Note: the PDK is modified. The flow below ran on IHP SG13G2 with a modified .lib file, in which the cells' delays, pin capacitances and power were randomly rescaled. The results are therefore not those of the original IHP SG13G2. The other PDK files (.lef, .gds, wire RC) are unchanged.

`src/rtl/calc_pkg.sv`:
```
// Shared types and key codes for the calculator entry controller.
package calc_pkg;

    typedef logic [3:0][3:0] bcd4_t;

    typedef enum logic [1:0] {
        ENT_A,
        ENT_B,
        CALC,
        SHOW
    } estado_t;

    localparam logic [3:0] KEY_NEXT = 4'hA;
    localparam logic [3:0] KEY_EQ   = 4'hB;
    localparam logic [3:0] KEY_CLR  = 4'hC;

endpackage

```
`src/rtl/reg_bcd_shift.sv`:
```
// 4-digit BCD entry register: shifts digits in from the right, saturating at N_DIG digits.
module reg_bcd_shift
    import calc_pkg::*;
#(
    parameter int unsigned N_DIG = 4
) (
    input  logic            clk,
    input  logic            rst_n,
    input  logic            clr,
    input  logic            load_one,
    input  logic            shift,
    input  logic [3:0]      digit,
    output logic [3:0][3:0] q,
    output logic            full
);

    logic [2:0] cnt;

    assign full = (cnt == 3'(N_DIG));

    // Clear beats load-one beats shift; a shift with all digits present is dropped.
    always_ff @(posedge clk or negedge rst_n) begin
        if (!rst_n) begin
            q   <= '0;
            cnt <= '0;
        end else if (clr) begin
            q   <= '0;
            cnt <= '0;
        end else if (load_one) begin
            q   <= {12'h000, digit};
            cnt <= 3'd1;
        end else if (shift && !full) begin
            q   <= {q[2:0], digit};
            cnt <= cnt + 3'd1;
        end
    end

endmodule

```
`src/rtl/ctrl_entrada_calc.sv`:
```
// Keypad entry sequencer: collects operands A and B, starts the arithmetic
// core, waits for completion (with timeout) and selects the result display.
module ctrl_entrada_calc
    import calc_pkg::*;
#(
    parameter int unsigned TIMEOUT_CYC = 1024,
    parameter int unsigned N_DIG       = 4
) (
    input  logic            clk,
    input  logic            rst_n,
    input  logic [3:0]      tecla,
    input  logic            tecla_valida,
    input  logic            listo,
    output logic [3:0][3:0] numero,
    output logic [3:0][3:0] op_a,
    output logic [3:0][3:0] op_b,
    output logic            inicio,
    output logic            ent,
    output logic            error
);

    localparam int unsigned TW = (TIMEOUT_CYC > 2) ? $clog2(TIMEOUT_CYC) : 1;

    estado_t        state, state_d;
    logic [TW-1:0]  timer, timer_d;
    bcd4_t          op_a_d, op_b_d;
    logic           inicio_d, ent_d, error_d;
    logic           num_clr, num_load, num_shift, num_full;
    logic           is_dig, is_next, is_eq, is_clr;

    assign is_dig  = tecla_valida && (tecla <= 4'd9);
    assign is_next = tecla_valida && (tecla == KEY_NEXT);
    assign is_eq   = tecla_valida && (tecla == KEY_EQ);
    assign is_clr  = tecla_valida && (tecla == KEY_CLR);

    reg_bcd_shift #(.N_DIG(N_DIG)) u_numero (
        .clk      (clk),
        .rst_n    (rst_n),
        .clr      (num_clr),
        .load_one (num_load),
        .shift    (num_shift),
        .digit    (tecla),
        .q        (numero),
        .full     (num_full)
    );

    // State register.
    always_ff @(posedge clk or negedge rst_n) begin
        if (!rst_n) state <= ENT_A;
        else        state <= state_d;
    end

    // Next-state and next-output decode; CLR overrides everything, listo beats timeout.
    always_comb begin
        state_d   = state;
        timer_d   = timer;
        op_a_d    = op_a;
        op_b_d    = op_b;
        inicio_d  = 1'b0;
        ent_d     = ent;
        error_d   = error;
        num_clr   = 1'b0;
        num_load  = 1'b0;
        num_shift = 1'b0;

        if (is_clr) begin
            state_d = ENT_A;
            timer_d = '0;
            op_a_d  = '0;
            op_b_d  = '0;
            ent_d   = 1'b0;
            error_d = 1'b0;
            num_clr = 1'b1;
        end else begin
            unique case (state)
                ENT_A: begin
                    if (is_dig && !num_full) begin
                        num_shift = 1'b1;
                        error_d   = 1'b0;
                    end else if (is_next) begin
                        op_a_d  = numero;
                        num_clr = 1'b1;
                        error_d = 1'b0;
                        state_d = ENT_B;
                    end
                end
                ENT_B: begin
                    if (is_dig && !num_full) begin
                        num_shift = 1'b1;
                        error_d   = 1'b0;
                    end else if (is_eq) begin
                        op_b_d   = numero;
                        inicio_d = 1'b1;
                        timer_d  = '0;
                        error_d  = 1'b0;
                        state_d  = CALC;
                    end
                end
                CALC: begin
                    if (listo) begin
                        ent_d   = 1'b1;
                        state_d = SHOW;
                    end else if (timer == TW'(TIMEOUT_CYC - 1)) begin
                        error_d = 1'b1;
                        op_a_d  = '0;
                        op_b_d  = '0;
                        num_clr = 1'b1;
                        ent_d   = 1'b0;
                        state_d = ENT_A;
                    end else begin
                        timer_d = timer + 1'b1;
                    end
                end
                SHOW: begin
                    if (is_dig) begin
                        ent_d    = 1'b0;
                        num_load = 1'b1;
                        op_a_d   = '0;
                        op_b_d   = '0;
                        error_d  = 1'b0;
                        state_d  = ENT_A;
                    end
                end
                default: state_d = ENT_A;
            endcase
        end
    end

    // Registered outputs and timeout counter.
    always_ff @(posedge clk or negedge rst_n) begin
        if (!rst_n) begin
            timer  <= '0;
            op_a   <= '0;
            op_b   <= '0;
            inicio <= 1'b0;
            ent    <= 1'b0;
            error  <= 1'b0;
        end else begin
            timer  <= timer_d;
            op_a   <= op_a_d;
            op_b   <= op_b_d;
            inicio <= inicio_d;
            ent    <= ent_d;
            error  <= error_d;
        end
    end

endmodule

```
`config.mk`:
```
export PLATFORM = ihp-sg13g2
export DESIGN_NAME = ctrl_entrada_calc
export DESIGN_NICKNAME = d
export VERILOG_FILES = /design/src/rtl/calc_pkg.sv /design/src/rtl/reg_bcd_shift.sv /design/src/rtl/ctrl_entrada_calc.sv
export SDC_FILE = /design/constraint.sdc
export NUM_CORES = 1
export LEC_CHECK = 0
export ABC_AREA = 1
export BUFFER_PORTS_ARGS = -buffer_cell sg13g2_buf_2
export CORE_MARGIN = 20
export CORE_UTILIZATION = 55
export CTS_CLUSTER_SIZE = 7
export DETAILED_ROUTE_END_ITERATION = 7
export LIB_FILES = /design/modified/sg13g2_stdcell_typ_1p20V_25C.lib
export PLACE_DENSITY_LB_ADDON = 0.25
export SETUP_SLACK_MARGIN = 0.05
export SLEW_MARGIN = 0
export SYNTH_ARGS = -nofsm -noshare
export SYNTH_HDL_FRONTEND = slang
export SYNTH_SLANG_ARGS = --single-unit
```
`constraint.sdc`:
```
create_clock -name clk -period 2.9 [get_ports clk]
set_input_delay 0.435 -clock clk [delete_from_list [all_inputs] [get_ports clk]]
set_output_delay 0.435 -clock clk [all_outputs]
set_load 0.1 [all_outputs]
```
`ihp-sg13g2_excerpts/config.mk`:
```
# Some lines of ihp-sg13g2/config.mk
# A value set with ?= is a default, which the design's own settings replace.
export DONT_USE_CELLS += \
sg13g2_lgcp_1 \
sg13g2_sighold \
sg13g2_slgcp_1 \
sg13g2_dfrbp_2
export IO_PLACER_V ?= Metal2
export IO_PLACER_H ?= Metal3
export MIN_ROUTING_LAYER    ?= Metal2
export MAX_ROUTING_LAYER    ?= Metal5
```
`ihp-sg13g2_excerpts/tech.lef`:
```
# Some lines of ihp-sg13g2/lef/sg13g2_tech.lef
LAYER Metal1
  TYPE ROUTING ;
  DIRECTION HORIZONTAL ;
  PITCH 0.42 ;
  WIDTH 0.16 ;
END Metal1
LAYER Metal2
  TYPE ROUTING ;
  DIRECTION VERTICAL ;
  PITCH 0.48 ;
  WIDTH 0.20 ;
END Metal2
LAYER Metal3
  TYPE ROUTING ;
  DIRECTION HORIZONTAL ;
  PITCH 0.42 ;
  WIDTH 0.20 ;
END Metal3
LAYER Metal4
  TYPE ROUTING ;
  DIRECTION VERTICAL ;
  PITCH 0.48 ;
  WIDTH 0.20 ;
END Metal4
LAYER Metal5
  TYPE ROUTING ;
  DIRECTION HORIZONTAL ;
  PITCH 0.42 ;
  WIDTH 0.20 ;
END Metal5
# Some lines of ihp-sg13g2/lef/sg13g2_stdcell.lef
SITE CoreSite
  CLASS CORE ;
  SIZE 0.48 BY 3.78 ;
END CoreSite
```
`ihp-sg13g2_excerpts/setRC.tcl`:
```
# Some lines of ihp-sg13g2/setRC.tcl
# kohm/um and pF/um, for estimates until the routed wires are extracted.
set_layer_rc -layer Metal2 -resistance 2.53519E-03 -capacitance 1.69121E-04
set_layer_rc -layer Metal3 -resistance 1.54329E-03 -capacitance 1.82832E-04
set_layer_rc -layer Metal4 -resistance 6.31424E-04 -capacitance 1.66454E-04
set_layer_rc -layer Metal5 -resistance 6.84051E-04 -capacitance 8.57431E-05
set_wire_rc -signal -resistance 2.07259E-03 -capacitance 1.73072E-04
set_wire_rc -clock -resistance 2.48603E-03 -capacitance 1.44812E-04
```
`ihp-sg13g2_excerpts/modified/cells.lib`:
```
/* modified .lib: these are not the original PDK's values */
/* Excerpt of the modified library that the flow read. It holds, for a selection of cell families,
   the type with the most total area after synthesis (run 1). Some cells of the worst setup path
   after synthesis (run 1) are included. Delay tables are given for some arcs of that path, cut to
   the rows and columns near its slews and loads. Where several tables fit an arc's edges, the
   slowest sets its delay; tables that set no delay on this path are left out. The other tables are
   samples, cut to their first index points. Other cells, attributes and tables are omitted. */
/* /design/modified/sg13g2_stdcell_typ_1p20V_25C.lib (modified) */
library (sg13g2_stdcell_typ_1p20V_25C) {
  delay_model : table_lookup;
  capacitive_load_unit (1,pf);
  leakage_power_unit : "1pW";
  time_unit : "1ns";
  voltage_unit : "1V";
  nom_voltage : 1.2;
  power_lut_template (POWER_7x7ds1) {
    variable_1 : input_transition_time;
    variable_2 : total_output_net_capacitance;
  }
  lu_table_template (TIMING_DELAY_7x7ds1) {
    variable_1 : input_net_transition;
    variable_2 : total_output_net_capacitance;
  }
  power_lut_template (passive_POWER_7x1ds1) {
    variable_1 : input_transition_time;
  }
  cell (sg13g2_a21oi_1) {
    area : 9.072;
    cell_leakage_power : 125.925;
    pin (Y) {
      direction : "output";
      function : "!((A1*A2)+B1)";
      timing () {
        related_pin : "A1";
        timing_sense : negative_unate;
        timing_type : combinational;
        cell_rise (TIMING_DELAY_7x7ds1) {
          index_1 ("0.0186, 0.0966");
          index_2 ("0.001, 0.0234, 0.039");
          values ( \
            "0.0572304, 0.218018, 0.327858", \
            "0.0886303, 0.257618, 0.367975" \
          );
        }
      }
    }
    pin (A1) {
      direction : "input";
      capacitance : 0.00364684;
      rise_capacitance : 0.00361296;
      fall_capacitance : 0.00368072;
    }
    pin (A2) {
      direction : "input";
      capacitance : 0.00368988;
      rise_capacitance : 0.00374594;
      fall_capacitance : 0.00363382;
    }
    pin (B1) {
      direction : "input";
      capacitance : 0.00348273;
      rise_capacitance : 0.00356805;
      fall_capacitance : 0.00339743;
    }
  }
  cell (sg13g2_and2_1) {
    area : 9.072;
    cell_leakage_power : 77.0616;
    pin (X) {
      direction : "output";
      function : "(A*B)";
      timing () {
        related_pin : "A";
        timing_sense : positive_unate;
        timing_type : combinational;
        cell_rise (TIMING_DELAY_7x7ds1) {
          index_1 ("0.0186, 0.0966");
          index_2 ("0.001, 0.0234");
          values ( \
            "0.115358, 0.235043", \
            "0.171368, 0.292746" \
          );
        }
      }
    }
    pin (A) {
      direction : "input";
      capacitance : 0.00292394;
      rise_capacitance : 0.00292603;
      fall_capacitance : 0.00292185;
    }
    pin (B) {
      direction : "input";
      capacitance : 0.00291654;
      rise_capacitance : 0.00297792;
      fall_capacitance : 0.00285515;
    }
  }
  cell (sg13g2_buf_4) {
    area : 14.5152;
    cell_leakage_power : 333.98;
    pin (X) {
      direction : "output";
      function : "A";
      timing () {
        related_pin : "A";
        timing_sense : positive_unate;
        timing_type : combinational;
        cell_rise (TIMING_DELAY_7x7ds1) {
          index_1 ("0.0186, 0.0966, 0.174");
          index_2 ("0.001, 0.0936");
          values ( \
            "0.101334, 0.209455", \
            "0.160964, 0.270776", \
            "0.203159, 0.316508" \
          );
        }
      }
    }
    pin (A) {
      direction : "input";
      capacitance : 0.00322087;
      rise_capacitance : 0.0033575;
      fall_capacitance : 0.00308425;
    }
  }
  cell (sg13g2_dfrbpq_1) {
    area : 48.9888;
    cell_leakage_power : 362.466;
    pin (Q) {
      direction : "output";
      function : "IQ";
      timing () {
        related_pin : "CLK";
        timing_sense : non_unate;
        timing_type : rising_edge;
        cell_rise (TIMING_DELAY_7x7ds1) {
          index_1 ("0.0186, 0.0966, 0.174");
          index_2 ("0.001, 0.0234");
          values ( \
            "0.156312, 0.221556", \
            "0.193883, 0.259702", \
            "0.219552, 0.28525" \
          );
        }
      }
    }
    pin (CLK) {
      direction : "input";
      capacitance : 0.00243732;
      rise_capacitance : 0.00261303;
      fall_capacitance : 0.00223232;
      internal_power () {
        rise_power (passive_POWER_7x1ds1) {
          index_1 ("0.0186, 0.0966, 0.174");
          values ( \
            "0.00817463, 0.00788877, 0.00790831" \
          );
        }
      }
    }
    pin (D) {
      direction : "input";
      capacitance : 0.00124927;
      rise_capacitance : 0.00124039;
      fall_capacitance : 0.00125815;
    }
    pin (RESET_B) {
      direction : "input";
      capacitance : 0.00447626;
      rise_capacitance : 0.004485;
      fall_capacitance : 0.00446897;
    }
    ff (IQ,IQN) {
      clear : "RESET_B'";
      clocked_on : "CLK";
      next_state : "D";
    }
  }
  cell (sg13g2_inv_1) {
    area : 5.4432;
    cell_leakage_power : 59.223;
    pin (Y) {
      direction : "output";
      function : "!(A)";
      internal_power () {
        related_pin : "A";
        rise_power (POWER_7x7ds1) {
          index_1 ("0.0186, 0.0966");
          index_2 ("0.001, 0.0234");
          values ( \
            "0.000941389, 0.00121057", \
            "0.00094111, 0.00106073" \
          );
        }
      }
    }
    pin (A) {
      direction : "input";
      capacitance : 0.00278143;
      rise_capacitance : 0.00283162;
      fall_capacitance : 0.00273124;
    }
  }
  cell (sg13g2_inv_4) {
    area : 10.8864;
    pin (Y) {
      direction : "output";
      function : "!(A)";
      timing () {
        related_pin : "A";
        timing_sense : negative_unate;
        timing_type : combinational;
        cell_fall (TIMING_DELAY_7x7ds1) {
          index_1 ("0.0186, 0.0966");
          index_2 ("0.001, 0.0936");
          values ( \
            "0.0227704, 0.10096", \
            "0.0447724, 0.164748" \
          );
        }
      }
    }
    pin (A) {
      direction : "input";
      capacitance : 0.0108845;
      rise_capacitance : 0.0110796;
      fall_capacitance : 0.0106892;
    }
  }
  cell (sg13g2_nand2_1) {
    area : 7.2576;
    cell_leakage_power : 89.3702;
    pin (Y) {
      direction : "output";
      function : "!(A*B)";
    }
    pin (A) {
      direction : "input";
      capacitance : 0.00308795;
      rise_capacitance : 0.00313257;
      fall_capacitance : 0.00304332;
    }
    pin (B) {
      direction : "input";
      capacitance : 0.00318659;
      rise_capacitance : 0.00331275;
      fall_capacitance : 0.00306041;
    }
  }
  cell (sg13g2_nand4_1) {
    area : 10.8864;
    pin (Y) {
      direction : "output";
      function : "!(A*B*C*D)";
      timing () {
        related_pin : "A";
        timing_sense : negative_unate;
        timing_type : combinational;
        cell_fall (TIMING_DELAY_7x7ds1) {
          index_1 ("0.0186, 0.0966");
          index_2 ("0.001, 0.0234, 0.039");
          values ( \
            "0.0925704, 0.38266, 0.581118", \
            "0.13492, 0.436592, 0.635793" \
          );
        }
      }
    }
    pin (A) {
      direction : "input";
      capacitance : 0.003072;
      rise_capacitance : 0.00310564;
      fall_capacitance : 0.00303835;
    }
    pin (B) {
      direction : "input";
      capacitance : 0.00322106;
      rise_capacitance : 0.00332447;
      fall_capacitance : 0.00311765;
    }
    pin (C) {
      direction : "input";
      capacitance : 0.0032411;
      rise_capacitance : 0.00335811;
      fall_capacitance : 0.0031241;
    }
    pin (D) {
      direction : "input";
      capacitance : 0.00320929;
      rise_capacitance : 0.00333976;
      fall_capacitance : 0.00307884;
    }
  }
  cell (sg13g2_nor2_1) {
    area : 7.2576;
    cell_leakage_power : 58.8757;
    pin (Y) {
      direction : "output";
      function : "!(A+B)";
      timing () {
        related_pin : "A";
        timing_sense : negative_unate;
        timing_type : combinational;
        cell_rise (TIMING_DELAY_7x7ds1) {
          index_1 ("0.0186, 0.0966, 0.174");
          index_2 ("0.001, 0.0234");
          values ( \
            "0.0654387, 0.269751", \
            "0.102353, 0.318302", \
            "0.12241, 0.360666" \
          );
        }
      }
    }
    pin (A) {
      direction : "input";
      capacitance : 0.00361841;
      rise_capacitance : 0.00358449;
      fall_capacitance : 0.00365232;
    }
    pin (B) {
      direction : "input";
      capacitance : 0.00347368;
      rise_capacitance : 0.0035614;
      fall_capacitance : 0.00338595;
    }
  }
  cell (sg13g2_o21ai_1) {
    area : 9.072;
    cell_leakage_power : 75.984;
    pin (Y) {
      direction : "output";
      function : "!((A1+A2)*B1)";
      timing () {
        related_pin : "B1";
        timing_sense : negative_unate;
        timing_type : combinational;
        when : "(!A1 * A2)";
        cell_fall (TIMING_DELAY_7x7ds1) {
          index_1 ("0.0186, 0.0966, 0.174");
          index_2 ("0.001, 0.0234");
          values ( \
            "0.0308378, 0.126675", \
            "0.0518319, 0.166554", \
            "0.0629801, 0.200645" \
          );
        }
      }
      internal_power () {
        related_pin : "B1";
        rise_power (POWER_7x7ds1) {
          index_1 ("0.0186, 0.0966");
          index_2 ("0.001, 0.0234, 0.039");
          values ( \
            "0.00107021, 0.00139475, 0.00138993", \
            "0.000973288, 0.00124559, 0.00127022" \
          );
        }
      }
    }
    pin (A1) {
      direction : "input";
      capacitance : 0.0030344;
      rise_capacitance : 0.00311776;
      fall_capacitance : 0.00295103;
    }
    pin (A2) {
      direction : "input";
      capacitance : 0.00300654;
      rise_capacitance : 0.00317479;
      fall_capacitance : 0.00283829;
    }
    pin (B1) {
      direction : "input";
      capacitance : 0.00288867;
      rise_capacitance : 0.00296966;
      fall_capacitance : 0.00280768;
    }
  }
  cell (sg13g2_or4_1) {
    area : 14.5152;
    cell_leakage_power : 115.421;
    pin (X) {
      direction : "output";
      function : "(A+B+C+D)";
      timing () {
        related_pin : "A";
        timing_sense : positive_unate;
        timing_type : combinational;
        cell_rise (TIMING_DELAY_7x7ds1) {
          index_1 ("0.0186, 0.0966");
          index_2 ("0.001, 0.0234");
          values ( \
            "0.0709275, 0.144051", \
            "0.116162, 0.189124" \
          );
        }
      }
    }
    pin (A) {
      direction : "input";
      capacitance : 0.00282076;
      rise_capacitance : 0.00283511;
      fall_capacitance : 0.0028064;
    }
    pin (B) {
      direction : "input";
      capacitance : 0.00272189;
      rise_capacitance : 0.00276015;
      fall_capacitance : 0.00268365;
    }
    pin (C) {
      direction : "input";
      capacitance : 0.00268619;
      rise_capacitance : 0.00274175;
      fall_capacitance : 0.00263063;
    }
    pin (D) {
      direction : "input";
      capacitance : 0.0025967;
      rise_capacitance : 0.00271036;
      fall_capacitance : 0.00248303;
    }
  }
  cell (sg13g2_xnor2_1) {
    area : 14.5152;
    cell_leakage_power : 186.976;
    pin (Y) {
      direction : "output";
      function : "!(A^B)";
      timing () {
        related_pin : "A";
        timing_sense : non_unate;
        timing_type : combinational;
        cell_rise (TIMING_DELAY_7x7ds1) {
          index_1 ("0.0186, 0.0966");
          index_2 ("0.001, 0.0234, 0.039");
          values ( \
            "0.0625555, 0.214377, 0.317799", \
            "0.0942285, 0.25137, 0.355211" \
          );
        }
      }
    }
    pin (A) {
      direction : "input";
      capacitance : 0.00713967;
      rise_capacitance : 0.00718182;
      fall_capacitance : 0.00709752;
    }
    pin (B) {
      direction : "input";
      capacitance : 0.00646215;
      rise_capacitance : 0.0064892;
      fall_capacitance : 0.0064351;
    }
  }
}
```
# results with the modified .lib
# == Word-level counts from Yosys, hierarchy flattened ==
# Index checks and enable logic that the tools add are counted.
# totals
in_bits,8
regBits,66
wordCells,121
out_inout_bits,51
# classes
n_reduce_logical,20
addsub,2
order_cmp,1
muxes,61
eq_ne,19
# op_table
cell,n
two-way mux 16 bit,12
one-hot mux 16 bit (3 select lines),2
two-way mux 10 bit,5
two-way mux 1 bit,26
"!= test 3 bit, second input constant",8
one-hot mux 10 bit (2 select lines),1
AND reduction 6 bit,3
two-way mux 2 bit,8
"equality test 4 bit, second input constant",3
"!= test 4 bit, second input constant",3
"adder 10 x 1 -> 10 bit, second input constant",1
"equality test 10 bit, second input constant",1
AND reduction 5 bit,2
two-way mux 3 bit,3
nonzero test 3 bit,3
one-hot mux 2 bit (4 select lines),1
nonzero test 4 bit,2
logical AND 1 bit,6
"equality test 2 bit, second input constant",2
"less-or-equal comparator 4 bit, second input constant",1
one-hot mux 1 bit (2 select lines),2
one-hot mux 1 bit (4 select lines),1
"adder 3 x 1 -> 3 bit, second input constant",1
"equality test 3 bit, second input constant",1
5 further kinds,5

# == Logic depth before layout (Yosys ltp) ==
# Gate-level depths: netlist (run 1).
# logic_depth
word_depth,10
ltp_mapped,14
mapped_depth_nobuf,12

# == Hierarchy ==
# From an unflattened synthesis (run 1), not the netlist that was laid out.
# hier_totals
hier_cells,361
area_unflattened_um2,5847.8
# by_module_without_submodules
mod,area_per_inst_um2,instances,seq_area_each_um2,cells_per_inst
ctrl_entrada_calc,4193.1,1,2302.5,260
reg_bcd_shift,1654.7,1,930.8,101

# == Least setup slack after synthesis (run 1) ==
# No wires, ideal clock.
# synth_timing
path_type,input to register
from,input port tecla[2]
to,register op_b[0] in the netlist's numbering
t_arrival_ns,2.008
slack_ns,0.767
cell_stages,14
required_time_ns,2.775
n_path_buf,3
setup_time_ns,0.125
path_cell_list,nand2_2 -> inv_1 -> nand4_1 -> nand3_1 -> buf_4 -> inv_4 -> nand2_2 -> o21ai_1 -> inv_1 -> nand3_1 -> buf_4 -> buf_4 -> nand2_1 -> o21ai_1
# synth_via
elab_chain_len,5
elab_cells_between_ends,15
cone_classes,1 x order compare; 7 x eq/ne; 1 x mux; 6 x reduce/logical
# synth_rtl
element,line_no,source
start: declaration,ctrl_entrada_calc.sv:11,"input logic [3:0] tecla,"
less-or-equal comparator 4 bit,ctrl_entrada_calc.sv:31,assign is_dig = tecla_valida && (tecla <= 4'd9);
logical AND 1 bit,ctrl_entrada_calc.sv:31,
logical AND 1 bit,ctrl_entrada_calc.sv:88,if (is_dig && !num_full) begin
!= test 3 bit (no source line),n/a,
AND reduction 6 bit (no source line),n/a,
end signal: assignment,ctrl_entrada_calc.sv:141,op_b <= op_b_d;
end: declaration,ctrl_entrada_calc.sv:16,"output logic [3:0][3:0] op_b,"
# Parallel ways exist; a longest one is shown, timed or not.
# A chain may end at the register's enable or synchronous reset.

# == Worst setup path in the final report (run 1) ==
# layout_timing
from,register timer[0]
to,register op_a[5] in the netlist's numbering
# layout_via
elab_chain_len,3
# layout_rtl
element,line_no,source
start: declaration,ctrl_entrada_calc.sv:25,"logic [TW-1:0] timer, timer_d;"
start signal: assignment,ctrl_entrada_calc.sv:139,timer <= timer_d;
equality test 10 bit,ctrl_entrada_calc.sv:103,end else if (timer == TW'(TIMEOUT_CYC - 1)) begin
!= test 3 bit (no source line),n/a,
AND reduction 6 bit (no source line),n/a,
end signal: assignment,ctrl_entrada_calc.sv:140,op_a <= op_a_d;
end: declaration,ctrl_entrada_calc.sv:15,"output logic [3:0][3:0] op_a,"
# Every way passes these cells.

# == The excerpt's cells in the synthesized netlist (run 1) ==
# synth_cell_usage
lib_cell,n,total_area_um2
dfrbpq_1,66,3233.3
o21ai_1,83,753.0
inv_1,83,451.8
nand2_1,61,442.7
nor2_1,31,225.0
buf_4,6,87.1
nand4_1,5,54.4
xnor2_1,3,43.5
or4_1,2,29.0
and2_1,3,27.2
a21oi_1,2,18.1
inv_4,1,10.9
types not in the excerpt (13),42,404.6
total,388,5780.7

# == Cell delays on the worst setup path before layout (run 1) ==
# No wires, ideal clock.
# synth_launch
path_type,input to register
input_arrival_ns,0.4350
# synth_arcs
lib_cell,arc,edge_in_out,in_slew_ns,fanout,load_cap_pF,arc_delay_ns,out_arrival_ns
nand2_2,B->Y,rise->fall,0.0000,2,0.0060,0.0622,0.4972
inv_1,A->Y,fall->rise,0.0449,2,0.0066,0.0633,0.5605
nand4_1,A->Y,rise->fall,0.0558,5,0.0150,0.2972,0.8578
nand3_1,A->Y,fall->rise,0.3216,1,0.0034,0.1467,1.0045
buf_4,A->X,rise->rise,0.1300,7,0.0344,0.2193,1.2238
inv_4,A->Y,rise->fall,0.0783,8,0.0266,0.0700,1.2938
nand2_2,A->Y,fall->rise,0.0506,3,0.0096,0.0686,1.3624
o21ai_1,B1->Y,rise->fall,0.0574,1,0.0027,0.0494,1.4118
inv_1,A->Y,fall->rise,0.0658,2,0.0062,0.0708,1.4826
nand3_1,A->Y,rise->fall,0.0593,1,0.0031,0.1142,1.5968
buf_4,A->X,fall->fall,0.0957,5,0.0153,0.1566,1.7534
buf_4,A->X,fall->fall,0.0419,10,0.0304,0.1346,1.8880
nand2_1,A->Y,fall->rise,0.0550,1,0.0030,0.0632,1.9513
o21ai_1,B1->Y,rise->fall,0.1214,1,0.0013,0.0568,2.0081
# synth_capture
t_arrival_ns,2.0081
required_time_ns,2.7751
slack_ns,0.7670

# results with the modified .lib
==> impl_metrics.ini, run 1 <==
[pwr]
leakage_nw = 233
p_total_mw = 3.65
p_switching_mw = 1.84
seqPwrFrac_pct = 37.4
clockPowerShare_pct = 15.4
ir_drop_v = 0.00475
switching_share_pct = 50.4
power.share.combinational_pct = 47.1
power_density_mw_per_mm2 = 531
internal_power_mw = 1.81

[finish]
num-fill-cells = 509
mostFrequentLayoutCells = inv_1 (97), o21ai_1 (83), dfrbpq_1 (66), nand2_1 (61), buf_2 (58)
n_antenna_cell = 0
synthToLayoutAreaGrowth_pct = 18.8
final_core_util_pct = 68.4
layout-drive-gt1-share_pct = 16.9
multi_input_area_mm2 = 0.00191
seq_area_mm2 = 0.00323
final_common_cell = inv_1
nNetsFinal = 493

[logic_synthesis]
ys_warn_count = 1
syn_nets = 396
syn_inst = 388
ys_seq_elements = 66
yosysTopAreaCell = dfrbpq_1
syn-cell-area_mm2 = 0.00578
synth_top_area_share_pct = 55.9
synth.distinct_cells = 25
synthTopCellsByArea = dfrbpq_1 (56%), o21ai_1 (13%), inv_1 (7.8%)
yosysSeqAreaShare_pct = 55.9
syn_area_per_cell_um2 = 14.9

[setup_path]
reg2regPathDepth = 9
cp.required_ns = 3.25
critPathBufInv = 2
cp_slowest_cell = or4_1
rr_endpoint = op_a[5]
cp-end-kind = flop
crit_chain = nand3_1 -> or4_1 -> or4_1 -> o21ai_1 -> or2_1 -> buf_1 -> buf_1 -> nand2_1 -> o21ai_1
rr_startpoint = timer[0]
ff2ff_setup_slack_ns = 0.43
critPathMaxFanout = 7
setup.worst_path.start_class = flop
cp_data_arrival_time_ns = 2.82
slowest_delay_ns = 0.34
crit_type = flop to flop
worst_path_dominant_cell_family = simple AND/OR/NAND/NOR gates

[clocking]
clkSinkCount = 66
htreeDepth = 4
cts_tree = built
insertion_delay_ns = 0.47
post_cts_resized = 0
path_clk_slew_ns = 0.05
cts_setup_buffers = 0
ctsHoldBuffers = 0
clock_path_buffers = 2
numCtsBuffers = 17
cts_root_buffer = buf_4

[floorplanning]
taps = 0
die_x_um = 143
design.die.area_mm2 = 0.0203
io_pins = 59
coreArea_mm2 = 0.0100
die_h_um = 143
initial_core_util_pct = 57.5
rows = 26

[timing]
worst_slack_ns = 0.429
holdWs_ns = 0.303
rsz0062_at_grt = no
fmax_mhz = 405
slew-limit-headroom_pct = 80.3
finClkSkew_ns = 0.00359
min_period_ns = 2.47
slew_viol_final = 0
worst_pin_slew_ns = 0.495
min_period_over_period_pct = 85.2
hold_viol_final = 0
drv_fanout = 1
finalSetupTns_ns = 0
setup_violations = 0

[route]
drt_first_pass_iters = 4
wirelength_um = 10800
wl_metal4_um = 327
routed-wl-metal3_um = 4580
drtAntennaViolNets = 0
metal2Wirelength_um = 5920
num_vias = 2769
drc_errors = 0
wl_per_cell_um = 21.8
drt_iter0_drc = 108
via_per_inst = 5.57

[global_routing]
grt_pass1_wl_um = 17000
grt_pass1_vias = 2736
groute.usage.overall_pct = 7.57
grt_antenna_before_repair = 0
grt_max_degree = 17
grt_overflow_total = 0

[placement]
port_buffers = 58
gp_congestion = 0.488
dpl.hpwl_um = 8470
post-place-ws_ns = 0.325

[worst_hold_path]
hold_path_class = flop to flop
min_to = error
hp-start = error
min_path_cells = 2

[run_status]
outcome = finished, violations left
violations = max-fanout violations

[flow_run]
maxCapViolCount = 0
## worst reg2reg max path: stages, from the launching register on
cell      delay (ns)
dfrbpq_1        0.21
nand3_1         0.29
or4_1           0.34
or4_1           0.28
o21ai_1         0.32
or2_1           0.27
buf_1           0.19
buf_1           0.24
nand2_1         0.16
o21ai_1         0.06
## layer usage
metal	share of wire [%]	global-route usage [%]
Metal5	0	0
Metal4	3.0	0
Metal3	42	11.1
Metal2	55	20.4
## area by class of cell
cell class                      instances  share of cell area (%)
Timing Repair Buffer                   94                    11.5
Sequential cell                        66                    47.1
Inverter                               85                    6.84
Clock buffer                           17                    5.71
Multi-Input combinational cell        221                    27.8
Clock inverter                         14                    1.11
## cells by family after synthesis
group,after synthesis,share of synthesized area [%]
XOR/XNOR,3,0.753
flip-flops,66,55.9
AND/OR/NAND/NOR,132,18.7
AO/OA/AOI/OAI,86,13.6
buffers and inverters,101,11.0
## synth_stat cells
cell      instances
buf_4             6
buf_1             6
or4_1             2
xnor2_1           3
inv_2             1
nor2_1           31
buf_2             4
nand4_1           5
a21o_1            1
or2_1             3
nand3_1           4
inv_1            83
nor2_2            2
inv_4             1
dfrbpq_1         66
a21oi_1           2
nor3_1            5
nand2_2           5
nand2_1          61
nor4_1            3
or3_1             2
nor2b_1           4
o21ai_1          83
and2_1            3
and3_1            2
## power by group through the flow
stage / Clock, mW / Combinational (mW) / Sequential, mW
floorplan: 0 / 0.456 / 2.29
global placement: 0 / 1.70 / 1.38
detailed placement: 0 / 1.72 / 1.38
CTS: 0.569 / 1.73 / 1.37
global route: 0.603 / 1.84 / 1.39
finish: 0.562 / 1.72 / 1.37
## sequential cells by signal, indices dropped and copies added (netlist names)
name / cells
ent: 1
u_numero.cnt: 3
op_b: 16
u_numero.q: 16
timer: 10
op_a: 16
inicio: 1
state: 2
error: 1
## metrics by stage
stage	instances	instance area [um2]
global route	497	6870
finish	497	6870
CTS	497	6870
global placement	466	6400
floorplan	388	5780
detailed placement	466	6400
## how the worst max path moves through the flow
stage                  start        to  slack [ns]  cells after the start
finish              timer[0]   op_a[5]        0.43                      9
global route        timer[0]   op_a[5]        0.21                      9
CTS                 timer[0]   op_a[5]        0.44                      9
detailed placement  tecla[2]  timer[7]        0.33                     12
global placement    tecla[3]  timer[7]        0.38                     10
floorplan           tecla[2]   op_b[0]        0.77                     14
Power figures use the tool's default switching activity.
==> run 2, diff against run 1 <==
ABC_AREA = default   (was 1)
# results with the modified .lib
==> run 2 against run 1 <==
Net effect: largest power group is now registers; first-iteration DRC count rose by 6.5%; the run still ends with max-fanout violations unresolved; critical endpoint is now op_a[10]; global-route usage is essentially flat; hold slack got worse by 0.096 ns.
==> impl_metrics.ini, run 2 <==
[setup_path]
cp.required_ns = 3.26
crit_chain = and4_2 -> and2_2 -> nand3_1 -> nand3_1 -> buf_1 -> buf_1 -> mux2_1
rr_startpoint = timer[0]
crit_type = flop to flop
ff2ff_setup_slack_ns = 0.48
rr_endpoint = op_a[10]
worst_path_dominant_cell_family = simple AND/OR/NAND/NOR gates
critPathBufInv = 2
reg2regPathDepth = 7
cp_data_arrival_time_ns = 2.78
cp_slowest_cell = and4_2
critPathMaxFanout = 8
slowest_delay_ns = 0.42
setup.worst_path.start_class = flop
cp-end-kind = flop

[route]
wirelength_um = 11400
wl_per_cell_um = 26.6
via_per_inst = 6.11
drc_errors = 0
drt_first_pass_iters = 4
drtAntennaViolNets = 0
drt_iter0_drc = 115
num_vias = 2629

[pwr]
ir_drop_v = 0.00275
leakage_nw = 271
power_density_mw_per_mm2 = 431

[worst_hold_path]
hold_path_class = input pin to asynchronous set/reset pin

[timing]
setup_violations = 0
holdWs_ns = 0.207
min_period_ns = 2.42
slew_viol_final = 0
worst_pin_slew_ns = 0.573
slew-limit-headroom_pct = 77.2
finalSetupTns_ns = 0
fmax_mhz = 413
rsz0062_at_grt = no
worst_slack_ns = 0.476
hold_viol_final = 0
finClkSkew_ns = 0.00608
min_period_over_period_pct = 83.6
drv_fanout = 1

[finish]
n_antenna_cell = 0
layout-drive-gt1-share_pct = 20.5
synthToLayoutAreaGrowth_pct = 16.5
nNetsFinal = 426
multi_input_area_mm2 = 0.00255
mostFrequentLayoutCells = dfrbpq_1 (66), buf_2 (58), and2_1 (42), mux2_1 (38), nand2_1 (34)
seq_area_mm2 = 0.00323
reg_top3 = op_a (16), op_b (16), u_numero.q (16)
design_area_mm2 = 0.00705
num-fill-cells = 519
final_common_cell = dfrbpq_1

[logic_synthesis]
ys_seq_elements = 66
syn_area_per_cell_um2 = 18.6
synth-main-ff-cell = dfrbpq_1
yosysSeqAreaShare_pct = 53.5
ys_warn_count = 1
synth_top_area_share_pct = 53.5
synth.distinct_cells = 37
syn_inst = 325
yosysTopAreaCell = dfrbpq_1
syn-cell-area_mm2 = 0.00605
syn_nets = 333
synth_common_cells = dfrbpq_1 (66), and2_1 (42), mux2_1 (38), nand2_1 (34), a21oi_1 (20)
synthTopCellsByArea = dfrbpq_1 (53%), mux2_1 (11%), and2_1 (6.3%)
post-synth-top-count-cell = dfrbpq_1

[global_routing]
grt_overflow_total = 0
grt_antenna_before_repair = 0
grt_pass1_wl_um = 17800
groute.usage.overall_pct = 7.57
grt_max_degree = 17
grt_pass1_vias = 2717

[floorplanning]
initial_core_util_pct = 56.6
die_x_um = 145
taps = 0
coreArea_mm2 = 0.0107
die_h_um = 145
design.die.area_mm2 = 0.0210
io_pins = 59
rows = 27

[clocking]
numCtsBuffers = 17
insertion_delay_ns = 0.48
cts_setup_buffers = 0
clock_path_buffers = 2
ctsHoldBuffers = 0
clkSinkCount = 66
path_clk_slew_ns = 0.05
htreeDepth = 4
cts_tree = built
cts_root_buffer = buf_4
post_cts_resized = 0

[placement]
place_area_mm2 = 0.00658
port_buffers = 58
dpl.hpwl_um = 8850
gp_congestion = 0.538
post-place-ws_ns = 0.408

[run_status]
outcome = finished, violations left
violations = max-fanout violations

[flow_run]
maxCapViolCount = 0
==> run 2: cell count changes after synthesis, sizes merged, moves of 3 or more <==
cell / change
a21oi: +18
nand3b: +4
mux2: +39
nand2b: +7
inv: -75
nand3: +5
nand2: -31
nor3: +8
and2: +40
and4: +3
o21ai: -71
a22oi: +3
nor2: -14
==> run 2: cell type report <==
type                            instances  area share, %
Sequential cell                        66           45.9
Clock buffer                           17           5.56
Timing Repair Buffer                   88           10.6
Multi-Input combinational cell        235           36.1
Inverter                               10          0.772
Clock inverter                         14           1.08
==> run 2: worst reg2reg max path, stage delays in order (launching register included) <==
cell,delay (ns)
dfrbpq_1,0.28
and4_2,0.42
and2_2,0.26
nand3_1,0.23
nand3_1,0.26
buf_1,0.34
buf_1,0.22
mux2_1,0.27
==> run 2: through the flow <==
step	total power, mW	instances	util [%]
3_5_place_dp	2.50	399	61.6
5_1_grt	3.18	430	66.0
6_report	3.04	430	66.0
4_1_cts	3.06	430	66.0
3_3_place_gp	2.48	399	61.6
2_1_floorplan	2.27	325	-
==> run 2: worst max-delay path by stage <==
stage | start | end | slack, ns | depth (start not counted)
finish | timer[0] | op_a[10] | 0.48 | 7
global route | timer[0] | op_a[6] | 0.25 | 7
CTS | timer[0] | op_a[10] | 0.47 | 7
detailed placement | tecla[1] | op_b[7] | 0.41 | 7
global placement | tecla[1] | op_b[15] | 0.54 | 7
floorplan | tecla[1] | op_b[0] | 0.89 | 8
==> run 2: cell families after synthesis <==
kind of cell | Yosys count | synth area share [%]
flops | 66 | 53.5
mux | 39 | 11.7
simple gates | 157 | 24.1
xor+xnor | 3 | 0.720
compound gates | 36 | 5.58
buf+inv | 24 | 4.44
==> run 2: report_power, final <==
group	switching [mW]	internal, mW	total (mW)
Combinational	0.917	0.264	1.18
Clock	0.248	0.312	0.560
Sequential	0.135	1.16	1.29
==> run 2: routing by layer <==
| metal | track usage (%) | vias up | routed length (um) |
|---|---|---|---|
| Metal1 | - | 1369 | - |
| Metal2 | 19.1 | 1219 | 6200 |
| Metal3 | 12.0 | 41 | 5120 |
| Metal4 | 0 | 0 | 123 |
| Metal5 | 0 | - | 0 |
